File: config.mk
export PLATFORM = asap7
export DESIGN_NAME = mod_mem_ctrl
export DESIGN_NICKNAME = d
export VERILOG_FILES = /design/src/rtl/mod_mem_pkg.sv /design/src/rtl/mod_lsu_align.sv /design/src/rtl/mod_mem_ctrl.sv
export SDC_FILE = /design/constraint.sdc
export NUM_CORES = 1
export LEC_CHECK = 0
export ABC_AREA = 1
export ABC_CLOCK_PERIOD_IN_PS = 198
export BUFFER_PORTS_ARGS = -buffer_cell BUFx4_ASAP7_75t_R
export CAP_MARGIN = 10
export CORE_ASPECT_RATIO = 1.75
export CORE_MARGIN = 0.75
export CORE_UTILIZATION = 49
export CORNER = BC
export CTS_BUF_LIST = BUFx4_ASAP7_75t_R
export CTS_CLUSTER_DIAMETER = 40
export DETAILED_ROUTE_END_ITERATION = 12
export PLACE_DENSITY = 0.87
export SYNTH_ARGS = -nofsm -noshare
export SYNTH_HDL_FRONTEND = slang
export SYNTH_HIERARCHICAL = 1
export SYNTH_MINIMUM_KEEP_SIZE = 0
export SYNTH_SLANG_ARGS = --single-unit
File: constraint.sdc
# times in ps, capacitances in fF
create_clock -name clk_i -period 198 [get_ports clk_i]
set_input_delay 19.8 -clock clk_i [delete_from_list [all_inputs] [get_ports clk_i]]
set_output_delay 19.8 -clock clk_i [all_outputs]
set_load 10 [all_outputs]
File: src/rtl/mod_mem_pkg.sv
// Shared types and constants for the memory-stage sequencer (mod_mem_ctrl).
// XLEN and FUNCT3_WIDTH fall back to RV32 values when the core does not define them.
`ifndef XLEN
`define XLEN 32
`endif
`ifndef FUNCT3_WIDTH
`define FUNCT3_WIDTH 3
`endif

package mod_mem_pkg;

  typedef enum logic [1:0] {
    IDLE,
    REQ,
    RESP,
    DONE
  } state_e;

  localparam logic [`FUNCT3_WIDTH-1:0] LB  = 3'b000;
  localparam logic [`FUNCT3_WIDTH-1:0] LH  = 3'b001;
  localparam logic [`FUNCT3_WIDTH-1:0] LW  = 3'b010;
  localparam logic [`FUNCT3_WIDTH-1:0] LBU = 3'b100;
  localparam logic [`FUNCT3_WIDTH-1:0] LHU = 3'b101;

  localparam int BE_W = `XLEN / 8;

endpackage

File: src/rtl/mod_lsu_align.sv
// Combinational lane logic: byte enables and write-data replication for requests,
// load-lane selection and sign/zero extension for responses.
module mod_lsu_align
  import mod_mem_pkg::*;
#(
  parameter int DATA_W = 32
) (
  input  logic [`FUNCT3_WIDTH-1:0] req_funct3_i,
  input  logic [1:0]               req_off_i,
  input  logic [DATA_W-1:0]        wdata_i,
  output logic [BE_W-1:0]          be_o,
  output logic [DATA_W-1:0]        wdata_o,
  input  logic [`FUNCT3_WIDTH-1:0] rsp_funct3_i,
  input  logic [1:0]               rsp_off_i,
  input  logic [DATA_W-1:0]        rdata_i,
  output logic [DATA_W-1:0]        load_data_o
);

  logic [7:0]  byte_sel;
  logic [15:0] half_sel;
  logic        sign_en;

  always_comb begin
    be_o    = '1;
    wdata_o = wdata_i;
    case (req_funct3_i)
      LB, LBU: begin
        be_o    = BE_W'(1) << req_off_i;
        wdata_o = {BE_W{wdata_i[7:0]}};
      end
      LH, LHU: begin
        be_o    = BE_W'(3) << {req_off_i[1], 1'b0};
        wdata_o = {(BE_W / 2){wdata_i[15:0]}};
      end
      default: ;
    endcase
  end

  // Half loads ignore offset bit 0, so they always come from lane 0 or lane 2.
  always_comb begin
    byte_sel    = rdata_i[{rsp_off_i, 3'b000} +: 8];
    half_sel    = rdata_i[{rsp_off_i[1], 4'b0000} +: 16];
    sign_en     = ~rsp_funct3_i[2];
    load_data_o = rdata_i;
    case (rsp_funct3_i)
      LB, LBU: load_data_o = {{(DATA_W - 8){byte_sel[7] & sign_en}}, byte_sel};
      LH, LHU: load_data_o = {{(DATA_W - 16){half_sel[15] & sign_en}}, half_sel};
      LW:      load_data_o = rdata_i;
      default: load_data_o = rdata_i;
    endcase
  end

endmodule

File: src/rtl/mod_mem_ctrl.sv
// Memory-stage sequencer: turns EX/MEM load/store control into one req/gnt/rvalid transaction.
// Optional MEM_MISALIGN_CHK_EN rejects misaligned half/word accesses with err_o instead of a request.
module mod_mem_ctrl
  import mod_mem_pkg::*;
#(
  parameter int DATA_W  = 32,
  parameter int TIMEOUT = 0,
  parameter int TMO_W   = 8
) (
  input  logic                     clk_i,
  input  logic                     rst_ni,
  input  logic                     hold_i,
  input  logic                     mem_read_en_i,
  input  logic                     mem_write_en_i,
  input  logic [`FUNCT3_WIDTH-1:0] funct3_i,
  input  logic [DATA_W-1:0]        addr_i,
  input  logic [DATA_W-1:0]        wdata_i,
  output logic                     dmem_req_o,
  output logic                     dmem_we_o,
  output logic [DATA_W-1:0]        dmem_addr_o,
  output logic [DATA_W/8-1:0]      dmem_be_o,
  output logic [DATA_W-1:0]        dmem_wdata_o,
  input  logic                     dmem_gnt_i,
  input  logic                     dmem_rvalid_i,
  input  logic [DATA_W-1:0]        dmem_rdata_i,
  output logic [DATA_W-1:0]        load_data_o,
  output logic                     stall_o,
  output logic                     err_o
);

  state_e                   state_q, state_d;
  logic                     req_q, req_d;
  logic                     we_q, we_d;
  logic                     err_q, err_d;
  logic [DATA_W-1:0]        addr_q, addr_d;
  logic [DATA_W-1:0]        wdata_q, wdata_d;
  logic [DATA_W-1:0]        load_q, load_d;
  logic [BE_W-1:0]          be_q, be_d;
  logic [`FUNCT3_WIDTH-1:0] f3_q, f3_d;
  logic [1:0]               off_q, off_d;
  logic [TMO_W-1:0]         tmo_q, tmo_d;

  logic                     access_v;
  logic                     timeout;
  logic [BE_W-1:0]          be_w;
  logic [DATA_W-1:0]        wdata_w;
  logic [DATA_W-1:0]        load_w;

  mod_lsu_align #(.DATA_W(DATA_W)) u_align (
    .req_funct3_i (funct3_i),
    .req_off_i    (addr_i[1:0]),
    .wdata_i      (wdata_i),
    .be_o         (be_w),
    .wdata_o      (wdata_w),
    .rsp_funct3_i (f3_q),
    .rsp_off_i    (off_q),
    .rdata_i      (dmem_rdata_i),
    .load_data_o  (load_w)
  );

  assign access_v = mem_read_en_i | mem_write_en_i;
  assign timeout  = (TIMEOUT != 0) && (tmo_q == TMO_W'(TIMEOUT - 1));

`ifdef MEM_MISALIGN_CHK_EN
  logic misalign;
  always_comb begin
    case (funct3_i)
      LB, LBU: misalign = 1'b0;
      LH, LHU: misalign = addr_i[0];
      default: misalign = |addr_i[1:0];
    endcase
  end
`endif

  // Stall is gated by reset so a held-over access cannot stall the pipe while in reset.
  assign stall_o = rst_ni & (((state_q == IDLE) & access_v) | (state_q == REQ) | (state_q == RESP));

  always_comb begin
    state_d = state_q;
    req_d   = req_q;
    we_d    = we_q;
    addr_d  = addr_q;
    be_d    = be_q;
    wdata_d = wdata_q;
    f3_d    = f3_q;
    off_d   = off_q;
    load_d  = load_q;
    tmo_d   = tmo_q;
    err_d   = 1'b0;
    case (state_q)
      IDLE: begin
        tmo_d = '0;
        if (access_v) begin
          we_d    = mem_write_en_i;
          addr_d  = {addr_i[DATA_W-1:2], 2'b00};
          be_d    = be_w;
          wdata_d = wdata_w;
          f3_d    = funct3_i;
          off_d   = addr_i[1:0];
`ifdef MEM_MISALIGN_CHK_EN
          if (misalign) begin
            err_d   = 1'b1;
            load_d  = '0;
            state_d = DONE;
          end else begin
            req_d   = 1'b1;
            state_d = REQ;
          end
`else
          req_d   = 1'b1;
          state_d = REQ;
`endif
        end
      end
      REQ: begin
        tmo_d = tmo_q + TMO_W'(1);
        if (timeout) begin
          req_d   = 1'b0;
          err_d   = 1'b1;
          load_d  = '0;
          state_d = DONE;
        end else if (dmem_gnt_i) begin
          req_d   = 1'b0;
          state_d = we_q ? DONE : RESP;
        end
      end
      RESP: begin
        tmo_d = tmo_q + TMO_W'(1);
        if (timeout) begin
          err_d   = 1'b1;
          load_d  = '0;
          state_d = DONE;
        end else if (dmem_rvalid_i) begin
          load_d  = load_w;
          state_d = DONE;
        end
      end
      DONE: begin
        if (!hold_i) state_d = IDLE;
      end
      default: state_d = IDLE;
    endcase
  end

  always_ff @(posedge clk_i or negedge rst_ni) begin
    if (!rst_ni) begin
      state_q <= IDLE;
      req_q   <= 1'b0;
      we_q    <= 1'b0;
      err_q   <= 1'b0;
      addr_q  <= '0;
      wdata_q <= '0;
      load_q  <= '0;
      be_q    <= '0;
      f3_q    <= '0;
      off_q   <= '0;
      tmo_q   <= '0;
    end else begin
      state_q <= state_d;
      req_q   <= req_d;
      we_q    <= we_d;
      err_q   <= err_d;
      addr_q  <= addr_d;
      wdata_q <= wdata_d;
      load_q  <= load_d;
      be_q    <= be_d;
      f3_q    <= f3_d;
      off_q   <= off_d;
      tmo_q   <= tmo_d;
    end
  end

  assign dmem_req_o   = req_q;
  assign dmem_we_o    = we_q;
  assign dmem_addr_o  = addr_q;
  assign dmem_be_o    = be_q;
  assign dmem_wdata_o = wdata_q;
  assign load_data_o  = load_q;
  assign err_o        = err_q;

endmodule
==> qor.txt, run 1 <==
status - finished, violations left
failing checks - negative setup slack
DRT iter0 DRCs - 161
largest net degree at the start of global routing - 72
CP peak stage delay - 48 ps
total global routing track utilization - 12.1%
Worst Setup SP - off_q[1]
Net Sw Frac - 50.4%
Clock Tree Root - BUFx4
endpoint type of the worst setup path - flip-flop
Psw - 3.38 mW
sequential area share after synthesis - 45.2%
ratio of total power to cell area - 51300 nW/µm²
Worst EP required - 238 ps
DIE AREA - 228 µm²
sequential power share - 25.9%
CP startpoint kind - flip-flop
delay-heaviest family, CP - buffers and inverters
Reg2Reg Depth - 11
Pre-Repair DR Iteration Count - 4
VDD IR-drop max - 18.4 mV
Worst Path Buf+Inv - 4
GPL Wtd Cong - 0.571
CTS clk-pin slew, worst paths - 26 ps
row count - 66
post-synthesis register bit count - 107
DRT antenna net count - 0
CTS tree - built
synth unique cells - 30
H-tree depth reported by CTS - 3
first-pass GRT wire length - 3490 µm
Worst Skew - 4.14 ps
Clock Sinks - 107
CTS Buf Count - 9
Reg-to-Reg Start - off_q[1]
R2R setup slack - -0.3 ps
Main synth FF type - DFFASRHQNx1
Tmin final - 198 ps
Post-synth ARST share - 100%
Vias per Instance - 5.84
Final Max Tran Viols - 0
crit path kind - reg2reg
critical path cell sequence - INVx2 > BUFx6f > INVx6 > NAND2x2 > NAND2x2 > NAND2x2 > NAND2x2 > OAI21x1 > BUFx6f > NAND2x2 > OA21x2
Final HPWL DP - 1630 µm
crit-path max FO - 7
Synth Area per Inst - 0.132 µm²
drt wl/cell - 1.75 µm
CTS Buffer Depth - 2
Pwr Total - 6.71 mW
Rel. slew slack - 58.3%
Area Growth Syn to Fin - 45.8%
drt drc - 0
Initial Utilization - 49.3%
placed cell areas - 119 µm²
YS warnings - 33
Max Cap Violations - 0
CP arrival - 238 ps
Pint - 3.33 mW
Ports - 210
Antenna Cells - 0
die width - 11.7 µm
core area - 182 µm²
Leak - 67.0 nW
synthesized cell area - 89.7 µm²
Most common cell on crit path - NAND2x2
fmax - 5040 MHz
Slew @ Worst Pin - 133 ps
aggregate routed wire length - 2220 µm
Setup Viol. Count Final - 2
CP Capture Point - load_data_o[30]
Tcrit/Tclk final - 100%
Buffers on Ports - 206
worst skew pair latency - 52 ps
cells after synthesis - 681
share of cells above drive strength 1 - 41.0%
post-route setup slack - -0.270 ps
GR Overflow Total - 0
Final Cell Area - 131 µm²
reg2reg end - load_data_o[30]
RSZ-0062 raised after global routing - yes
Clock Power Share - 6.5%
vias in the first global route - 7281
Fin. Hold Viols - 0
Final nets - 1235
routed vias - 7394
CP max stage cell - DFFASRHQNx1
HP Class - in2async
Comb pwr share - 67.6%
die height - 19.4 µm
Crit path depth - 11
## registers in the layout (all words and copies together) (netlist names)
register      count
dmem_wdata_o     32
f3_q              3
state_q           2
dmem_we_o         1
dmem_req_o        1
dmem_addr_o      30
off_q             2
dmem_be_o         4
load_data_o      32
## per-layer routing
layer | routed length (µm) | GRT usage, % | part of all wire, %
M5 | 137 | 5.42 | 6.2
M6 | 0 | 0 | 0
M2 | 628 | 21.6 | 28
M7 | 0 | 0 | 0
M4 | 182 | 2.98 | 8.2
M3 | 1270 | 28.1 | 57
## tightest hold or removal path, stage by stage
cell and delay [ps]:
BUFx2 10, BUFx2 11, BUFx4 20, BUFx2 17
## through the flow
step / hold slack (ps) / setup TNS (ps) / worst slack [ps] / util [%] / cells
2_1_floorplan: 2.90 / -81.7 / -8.17 / - / 789
3_3_place_gp: 26.0 / -14.9 / -2.62 / 65.2 / 1114
3_5_place_dp: 26.4 / -47.6 / -5.96 / 65.2 / 1114
4_1_cts: 0.0213 / 0 / 0.0908 / 71.5 / 1257
5_1_grt: 0.00786 / -43.8 / -6.22 / 71.9 / 1266
6_report: 1.19 / -0.386 / -0.270 / 71.9 / 1266
## final cells by class
class / instances / area (µm²)
Clock inverter: 7 / 1.04
Clock buffer: 9 / 0.919
Tie cell: 110 / 4.81
Timing Repair Buffer: 376 / 34.6
Tap cell: 132 / 3.85
Inverter: 127 / 5.76
Multi-Input combinational cell: 398 / 39.3
Fill cell: 877 / 51.1
Sequential cell: 107 / 40.6
## Yosys cell counts (all sizes together) (6+ instances only)
master | n | area share [%]
AO221 | 8 | 1.3
AND2 | 9 | 0.88
NAND3 | 6 | 1.2
NAND2 | 109 | 11
DFFASRHQN | 107 | 45
BUF | 47 | 4.9
AO21 | 99 | 9.7
NOR2 | 85 | 8.4
AOI22 | 11 | 1.8
INV | 127 | 6.3
OA21 | 33 | 3.8
OAI21 | 22 | 2.9
AND3 | 8 | 0.78
## power by group through the flow
stage	Clock (mW)	Combinational, mW	Sequential [mW]
finish	0.436	4.54	1.74
global route	0.459	4.67	1.76
CTS	0.436	4.52	1.73
detailed placement	0	4.41	1.76
global placement	0	4.37	1.76
floorplan	0	3.42	1.72
## layout by cell type, fill, tap and decap left out, types with 2 or more instances in the layout
| master | count |
|---|---|
| BUFx4 | 214 |
| BUFx2 | 129 |
| INVx1 | 118 |
| DFFASRHQNx1 | 107 |
| TIEHIx1 | 107 |
| AO21x1 | 99 |
| NAND2x1 | 93 |
| NOR2x1 | 83 |
| OA21x2 | 33 |
| BUFx3 | 31 |
| OAI21x1 | 22 |
| NAND2x2 | 16 |
| AOI22x1 | 11 |
| INVx2 | 9 |
| BUFx6f | 9 |
| AND3x1 | 8 |
| AO221x1 | 8 |
| AND2x2 | 8 |
| NAND3x1 | 5 |
| NOR3x1 | 4 |
| TIELOx1 | 3 |
| NOR2x2 | 2 |
| INVx4 | 2 |
| CKINVDCx5p33 | 2 |
| BUFx4f | 2 |
## how the worst min path moves through the flow
stage / slack, ps / startpoint / to / cells past startpoint
2_1_floorplan: 3 / rst_ni / dmem_addr_o[10] / 0
3_3_place_gp: 26 / rst_ni / load_data_o[24] / 1
3_5_place_dp: 26 / rst_ni / load_data_o[24] / 1
4_1_cts: 0.02 / dmem_rdata_i[23] / load_data_o[23] / 4
5_1_grt: 0.008 / dmem_rdata_i[11] / load_data_o[11] / 4
6_report: 1 / rst_ni / load_data_o[28] / 4
## logic make-up after synthesis
logic type,share of synthesized area (%)
buffers and inverters,11.2
and+or+nand+nor,23.9
other,0.0975
DFF,45.2
AOI/OAI and AO/OA,19.6
## what timing repair did
| action | in CTS | in global routing |
|---|---|---|
| hold buffers | 122 | 7 |
| pin swaps | 4 | 6 |
| setup buffers | 6 | 2 |
| endpoints found under the setup margin | 21 | 13 |
| hold endpoints to repair | 109 | 7 |
| resized for setup | 4 | 2 |
Power figures use the tool's default switching activity.
==> run 2, diff against run 1 <==
--- a/config.mk
+++ b/config.mk
@@ -7,15 +7,15 @@
 export LEC_CHECK = 0
 export ABC_AREA = 1
-export ABC_CLOCK_PERIOD_IN_PS = 198
+export ABC_CLOCK_PERIOD_IN_PS = 215
 export BUFFER_PORTS_ARGS = -buffer_cell BUFx4_ASAP7_75t_R
 export CAP_MARGIN = 10
 export CORE_ASPECT_RATIO = 1.75
 export CORE_MARGIN = 0.75
-export CORE_UTILIZATION = 49
+export CORE_UTILIZATION = 50
 export CORNER = BC
 export CTS_BUF_LIST = BUFx4_ASAP7_75t_R
 export CTS_CLUSTER_DIAMETER = 40
 export DETAILED_ROUTE_END_ITERATION = 12
-export PLACE_DENSITY = 0.87
+export PLACE_DENSITY = 0.85
 export SYNTH_ARGS = -nofsm -noshare
 export SYNTH_HDL_FRONTEND = slang
==> constraint.sdc (replaced) <==
# times in ps, capacitances in fF
create_clock -name clk_i -period 215 [get_ports clk_i]
set_input_delay 21.5 -clock clk_i [delete_from_list [all_inputs] [get_ports clk_i]]
set_output_delay 21.5 -clock clk_i [all_outputs]
set_load 2 [all_outputs]
==> run 2 against run 1 <==
Net effect: the flow now finishes without violations; combinational power decreased by 34%; count of clock-buffer cells in the layout did not move; utilization is 0.35 points lower; die area down 1.8%; clock power fell by 12%; cell count decreased by 3.2%; hold slack improved by 1.3 ps; register-to-register slack improved by 9 ps; critical path type is now reg2out; sequential share of layout area is 0.97 points higher; global-route usage shrank 0.16 points.
==> qor.txt, run 2 (synthesis results as in run 1) <==
core area - 177 µm² (-2.6%)
total negative setup slack - 0 ps (+0.386 ps)
die width - 11.6 µm (-0.88%)
Fin. Hold Viols - 0 (unchanged)
Filler cells - 879 (+0.23%)
Final Cell Area - 127 µm² (-3.0%)
Max Cap Violations - 0 (unchanged)
Buffers on Ports - 206 (unchanged)
CTS tree - built
FF/Latch Area - 40.6 µm² (unchanged)
Ports - 210 (unchanged)
Multi-input gate area - 39.0 µm² (-0.59%)
status - finished clean
DRT iter0 DRCs - 167 (+3.7%)
aggregate routed wire length - 2170 µm (-2.3%)
GPL Wtd Cong - 0.570 (-0.19%)
HP Class - in2reg
placed cell areas - 117 µm² (-1.1%)
commonest non-fill, non-tap cells in the layout - 215 x BUFx4, 121 x INVx1, 107 x DFFASRHQNx1, 107 x TIEHIx1, 104 x BUFx2
Leak - 63.8 nW (-4.7%)
Most common cell on crit path - BUFx3
crit-path max FO - 8 (+1)
share of cells above drive strength 1 - 38.4% (-2.6 points)
Final Max Tran Viols - 0 (unchanged)
CTS Buf Count - 9 (unchanged)
commonest non-fill, non-tap cell in the layout - BUFx4
CP peak stage delay - 53 ps (+5 ps)
Final nets - 1196 (-3.2%)
first-pass GRT wire length - 3390 µm (-2.7%)
Worst Skew - 4.77 ps (+0.627 ps)
Area Growth Syn to Fin - 41.3%
Slew @ Worst Pin - 109 ps (-24.5 ps)
DRT antenna net count - 0 (unchanged)
H-tree depth reported by CTS - 3 (unchanged)
CTS clk-pin slew, worst paths - 23 ps (-3 ps)
Setup Viol. Count Final - 0 (-2)
placed cell count - 1102 (-1.1%)
Final HPWL DP - 1610 µm (-1.7%)
CTS Buffer Depth - 2 (unchanged)
Final Util - 71.6% (-0.35 points)
final worst hold slack - 2.48 ps (+1.29 ps)
Clock Sinks - 107 (unchanged)
CP startpoint kind - flip-flop
Tcrit/Tclk final - 96.9%
endpoint type of the worst setup path - output pin
crit path kind - reg2out
CP max stage cell - DFFASRHQNx1
Antenna Cells - 0 (unchanged)
vias in the first global route - 7119 (-2.2%)
Rel. slew slack - 66.0% (+7.6 points)
Vias per Instance - 5.85 (+0.20%)
Tmin final - 208 ps
RSZ-0062 raised after global routing - no
Pwr Total - 4.97 mW (-26%)
CP arrival - 187 ps (-51 ps)
drt drc - 0 (unchanged)
critical path cell sequence - BUFx3 > BUFx3 > OA211x2 > BUFx4
fmax - 4800 MHz
largest net degree at the start of global routing - 73 (+1.4%)
Worst EP required - 194 ps (-44 ps)
drt wl/cell - 1.77 µm (+0.92%)
DIE AREA - 223 µm² (-1.8%)
Pre-Repair DR Iteration Count - 6 (+2)
total global routing track utilization - 11.9% (-0.16 points)
ratio of total power to cell area - 39200 nW/µm² (-24%)
Initial Utilization - 50.6% (+1.3 points)
post-route setup slack - 6.62 ps (+6.89 ps)
row count - 65 (-1.5%)
die height - 19.2 µm (-0.93%)
VDD IR-drop max - 13.0 mV (-29%)
worst skew pair latency - 52 ps (about the same)
routed vias - 7169 (-3.0%)
final std cells w/o fill - 1225 (-3.2%)
Setup WS pre-CTS - 2.68 ps (+8.64 ps)
Clock Tree Root - BUFx4
GR Overflow Total - 0 (unchanged)
## run 2: cell types whose count changed in the layout (fill, tap and decap cells not counted), sizes merged
cell	delta
BUF	-39
CKINVDC	-1
INV	+1
## run 2: report_power, final
group          internal [mW]  switching, mW
clock                  0.120          0.266
combinational           1.52           1.47
sequential              1.31          0.293
## run 2: routing by layer
metal | track usage (%) | vias up | wire length, µm
M5 | 4.78 | 0 | 144
M3 | 27.5 | 417 | 1210
M1 | - | 2798 | -
M7 | 0 | - | 0
M2 | 22.1 | 3803 | 640
M4 | 3.24 | 151 | 173
M6 | 0 | 0 | 0
## run 2: critical path: cells and delay by family, from the launching register on
family / cells / cell delay [ps]
compound gates: 1 / 25
buf+inv: 3 / 58
flops: 1 / 53
## run 2: path summary, 6_finish.rpt
kind / start / end / slack (ps) / cells past startpoint
setup / recovery: state_q[0] / stall_o / 7 / 4
hold / removal: dmem_rdata_i[20] / load_data_o[20] / 2 / 4
setup reg to reg: off_q[1] / load_data_o[28] / 8 / 10
hold reg to reg: load_data_o[24] / load_data_o[24] / 49 / 2
max in group asynchronous: rst_ni / dmem_addr_o[14] / 161 / 4
min in group asynchronous: rst_ni / dmem_addr_o[4] / 6 / 4
## run 2: what timing repair did
item	4_1_cts	5_1_grt
hold endpoints to repair	61	6
setup buffers	3	0
resized for setup	1	1
setup endpoints to repair	2	1
hold buffers	99	5
## run 2: layout make-up
cell class | instances | area share (%)
flip-flops and latches | 107 | 32.0
multi-input cells | 398 | 30.8
repair buffers | 337 | 24.6
inverters | 127 | 4.48
tie cells | 110 | 3.79
well taps | 130 | 2.99
clock buffers | 9 | 0.724
clock inverters | 7 | 0.598
==> run 3, diff against run 2 <==
HOLD_SLACK_MARGIN = 15.0   (was default)
SETUP_SLACK_MARGIN = 10.0   (was default)
==> run 3 against run 2 <==
Net effect: sequential cell count did not move; cell count rose by 10%; utilization rose by 5.3 points.
==> qor.txt, run 3 (synthesis results as in run 1) <==
Worst Path Buf+Inv - 2 (-1)
row count - 65 (unchanged)
Clock Sinks - 107 (unchanged)
GR Overflow Total - 0 (unchanged)
DRT antenna net count - 0 (unchanged)
Crit path depth - 5 (+1)
core area - 177 µm² (unchanged)
Leak - 69.7 nW (+9.2%)
Pre-Repair DR Iteration Count - 4 (-2)
reg2reg end - load_data_o[30]
Hold EP - load_data_o[24]
CTS Buf Count - 9 (unchanged)
delay-heaviest family, CP - flip-flops
Max Cap Violations - 0 (unchanged)
commonest non-fill, non-tap cells in the layout - 223 x BUFx2, 217 x BUFx4, 118 x INVx1
first-pass GRT wire length - 3790 µm (+12%)
DRT iter0 DRCs - 192 (+15%)
share of cells above drive strength 1 - 45.2% (+6.8 points)
CTS Buffer Depth - 2 (unchanged)
endpoint type of the worst setup path - output pin
R2R setup slack - 16 ps (+7 ps)
Area Growth Syn to Fin - 51.7%
ratio of total power to cell area - 39000 nW/µm² (-0.54%)
critical path cell sequence - NAND2x2 > INVx2 > NAND2x1 > OA211x2 > BUFx4
Vias per Instance - 5.89 (+0.68%)
die height - 19.2 µm (unchanged)
RSZ-0062 raised after global routing - no
Worst EP required - 194 ps (about the same)
Final HPWL DP - 1620 µm (+1.0%)
H-tree depth reported by CTS - 3 (unchanged)
CTS tree - built
CP arrival - 178 ps (-9 ps)
final worst hold slack - 17.3 ps (+14.9 ps)
Tmin final - 200 ps (-8.58 ps)
drt wl/cell - 1.78 µm (+0.76%)
hold path cells - 5 (+1)
Filler cells - 805 (-8.4%)
Buffers on Ports - 206 (unchanged)
VDD IR-drop max - 14.4 mV (+11%)
Slew @ Worst Pin - 150 ps (+41.5 ps)
Initial Utilization - 50.6% (unchanged)
die width - 11.6 µm (unchanged)
aggregate routed wire length - 2400 µm (+11%)
total negative setup slack - 0 ps (unchanged)
Hold Crit Start - dmem_rdata_i[24]
Rel. slew slack - 53.0% (-13 points)
placed cell count - 1101 (-0.091%)
CP startpoint kind - flip-flop
vias in the first global route - 7852 (+10%)
Final Util - 76.8% (+5.3 points)
CP max stage cell - DFFASRHQNx1
final std cells w/o fill - 1350 (+10%)
Tcrit/Tclk final - 92.9% (-4.0 points)
DIE AREA - 223 µm² (unchanged)
worst skew pair latency - 51 ps (about the same)
Fin. Hold Viols - 0 (unchanged)
Setup Viol. Count Final - 0 (unchanged)
CP peak stage delay - 52 ps (about the same)
Reg2Reg Depth - 10 (unchanged)
Worst Skew - 4.99 ps (+0.229 ps)
Reg-to-Reg Start - off_q[1]
Clock Tree Root - BUFx4
status - finished clean
Final nets - 1321 (+10%)
routed vias - 7954 (+11%)
crit path kind - reg2out
Antenna Cells - 0 (unchanged)
Final Max Tran Viols - 0 (unchanged)
drt drc - 0 (unchanged)
crit-path max FO - 3 (-5)
Pwr Total - 5.31 mW (+6.8%)
Ports - 210 (unchanged)
fmax - 5010 MHz (+4.3%)
commonest non-fill, non-tap cell in the layout - BUFx2
total global routing track utilization - 13.3% (+1.4 points)
HP Class - in2reg
GPL Wtd Cong - 0.562 (-1.3%)
largest net degree at the start of global routing - 53 (-27%)
CTS clk-pin slew, worst paths - 22 ps (about the same)
-- run 3: how the worst max path moves through the flow --
stage / from / endpoint / slack [ps]
final: state_q[0] / stall_o / 15
after global placement: off_q[1] / load_data_o[22] / 11
after global routing: state_q[0] / stall_o / 9
after floorplan: off_q[1] / load_data_o[22] / 8
after CTS: state_q[0] / stall_o / 4
after detailed placement: off_q[1] / load_data_o[16] / 7
-- run 3: through the flow --
step                area (µm²)  setup slack, ps
finish                     136             15.2
global route               136             9.17
CTS                        135             3.84
detailed placement         117             7.29
global placement           117             10.7
floorplan                 94.7             8.07
-- run 3: repair_timing --
action                                  4_1_cts  5_1_grt
cloned                                        0        0
hold buffers                                221        2
endpoints found under the setup margin       17       12
pin swaps                                     0        3
endpoints found under the hold margin       115        2
setup buffers                                 2        9
gates resized for setup                       2        3
-- run 3: area by class of cell --
cell class	count	area [µm²]	area share [%]
flip-flops and latches	107	40.6	29.8
repair buffers	462	40.5	29.7
multi-input cells	398	39.3	28.8
inverters	127	5.77	4.24
tie cells	110	4.81	3.53
well taps	130	3.79	2.78
clock buffers	11	1.12	0.825
clock inverters	5	0.350	0.257
-- run 3: metal layers --
| layer | share of wire (%) | vias up | wire (µm) | global-route usage (%) |
|---|---|---|---|---|
| M7 | 0 | - | 0 | 0 |
| M6 | 0 | 0 | 0 | 0 |
| M5 | 5.0 | 0 | 119 | 4.49 |
| M4 | 7.5 | 141 | 180 | 2.94 |
| M3 | 60 | 540 | 1440 | 32.7 |
| M2 | 27 | 4225 | 661 | 23.6 |
| M1 | - | 3048 | - | - |
-- run 3: where the power goes --
group	total [mW]	leakage, nW	internal, mW	switching (mW)
clock network	0.385	1.07	0.134	0.251
registers	1.62	12.5	1.31	0.307
logic	3.31	56.1	1.75	1.56
-- run 3: worst register-to-register path, stage by stage (launching register included) --
cell and delay, ps:
DFFASRHQNx1 51, INVx3 16, INVx6 12, NAND2x2 9
NAND2x2 12, NAND2x2 9, NAND2x2 11, OAI21x1 9
BUFx6f 23, NAND2x2 19, OA21x2 17
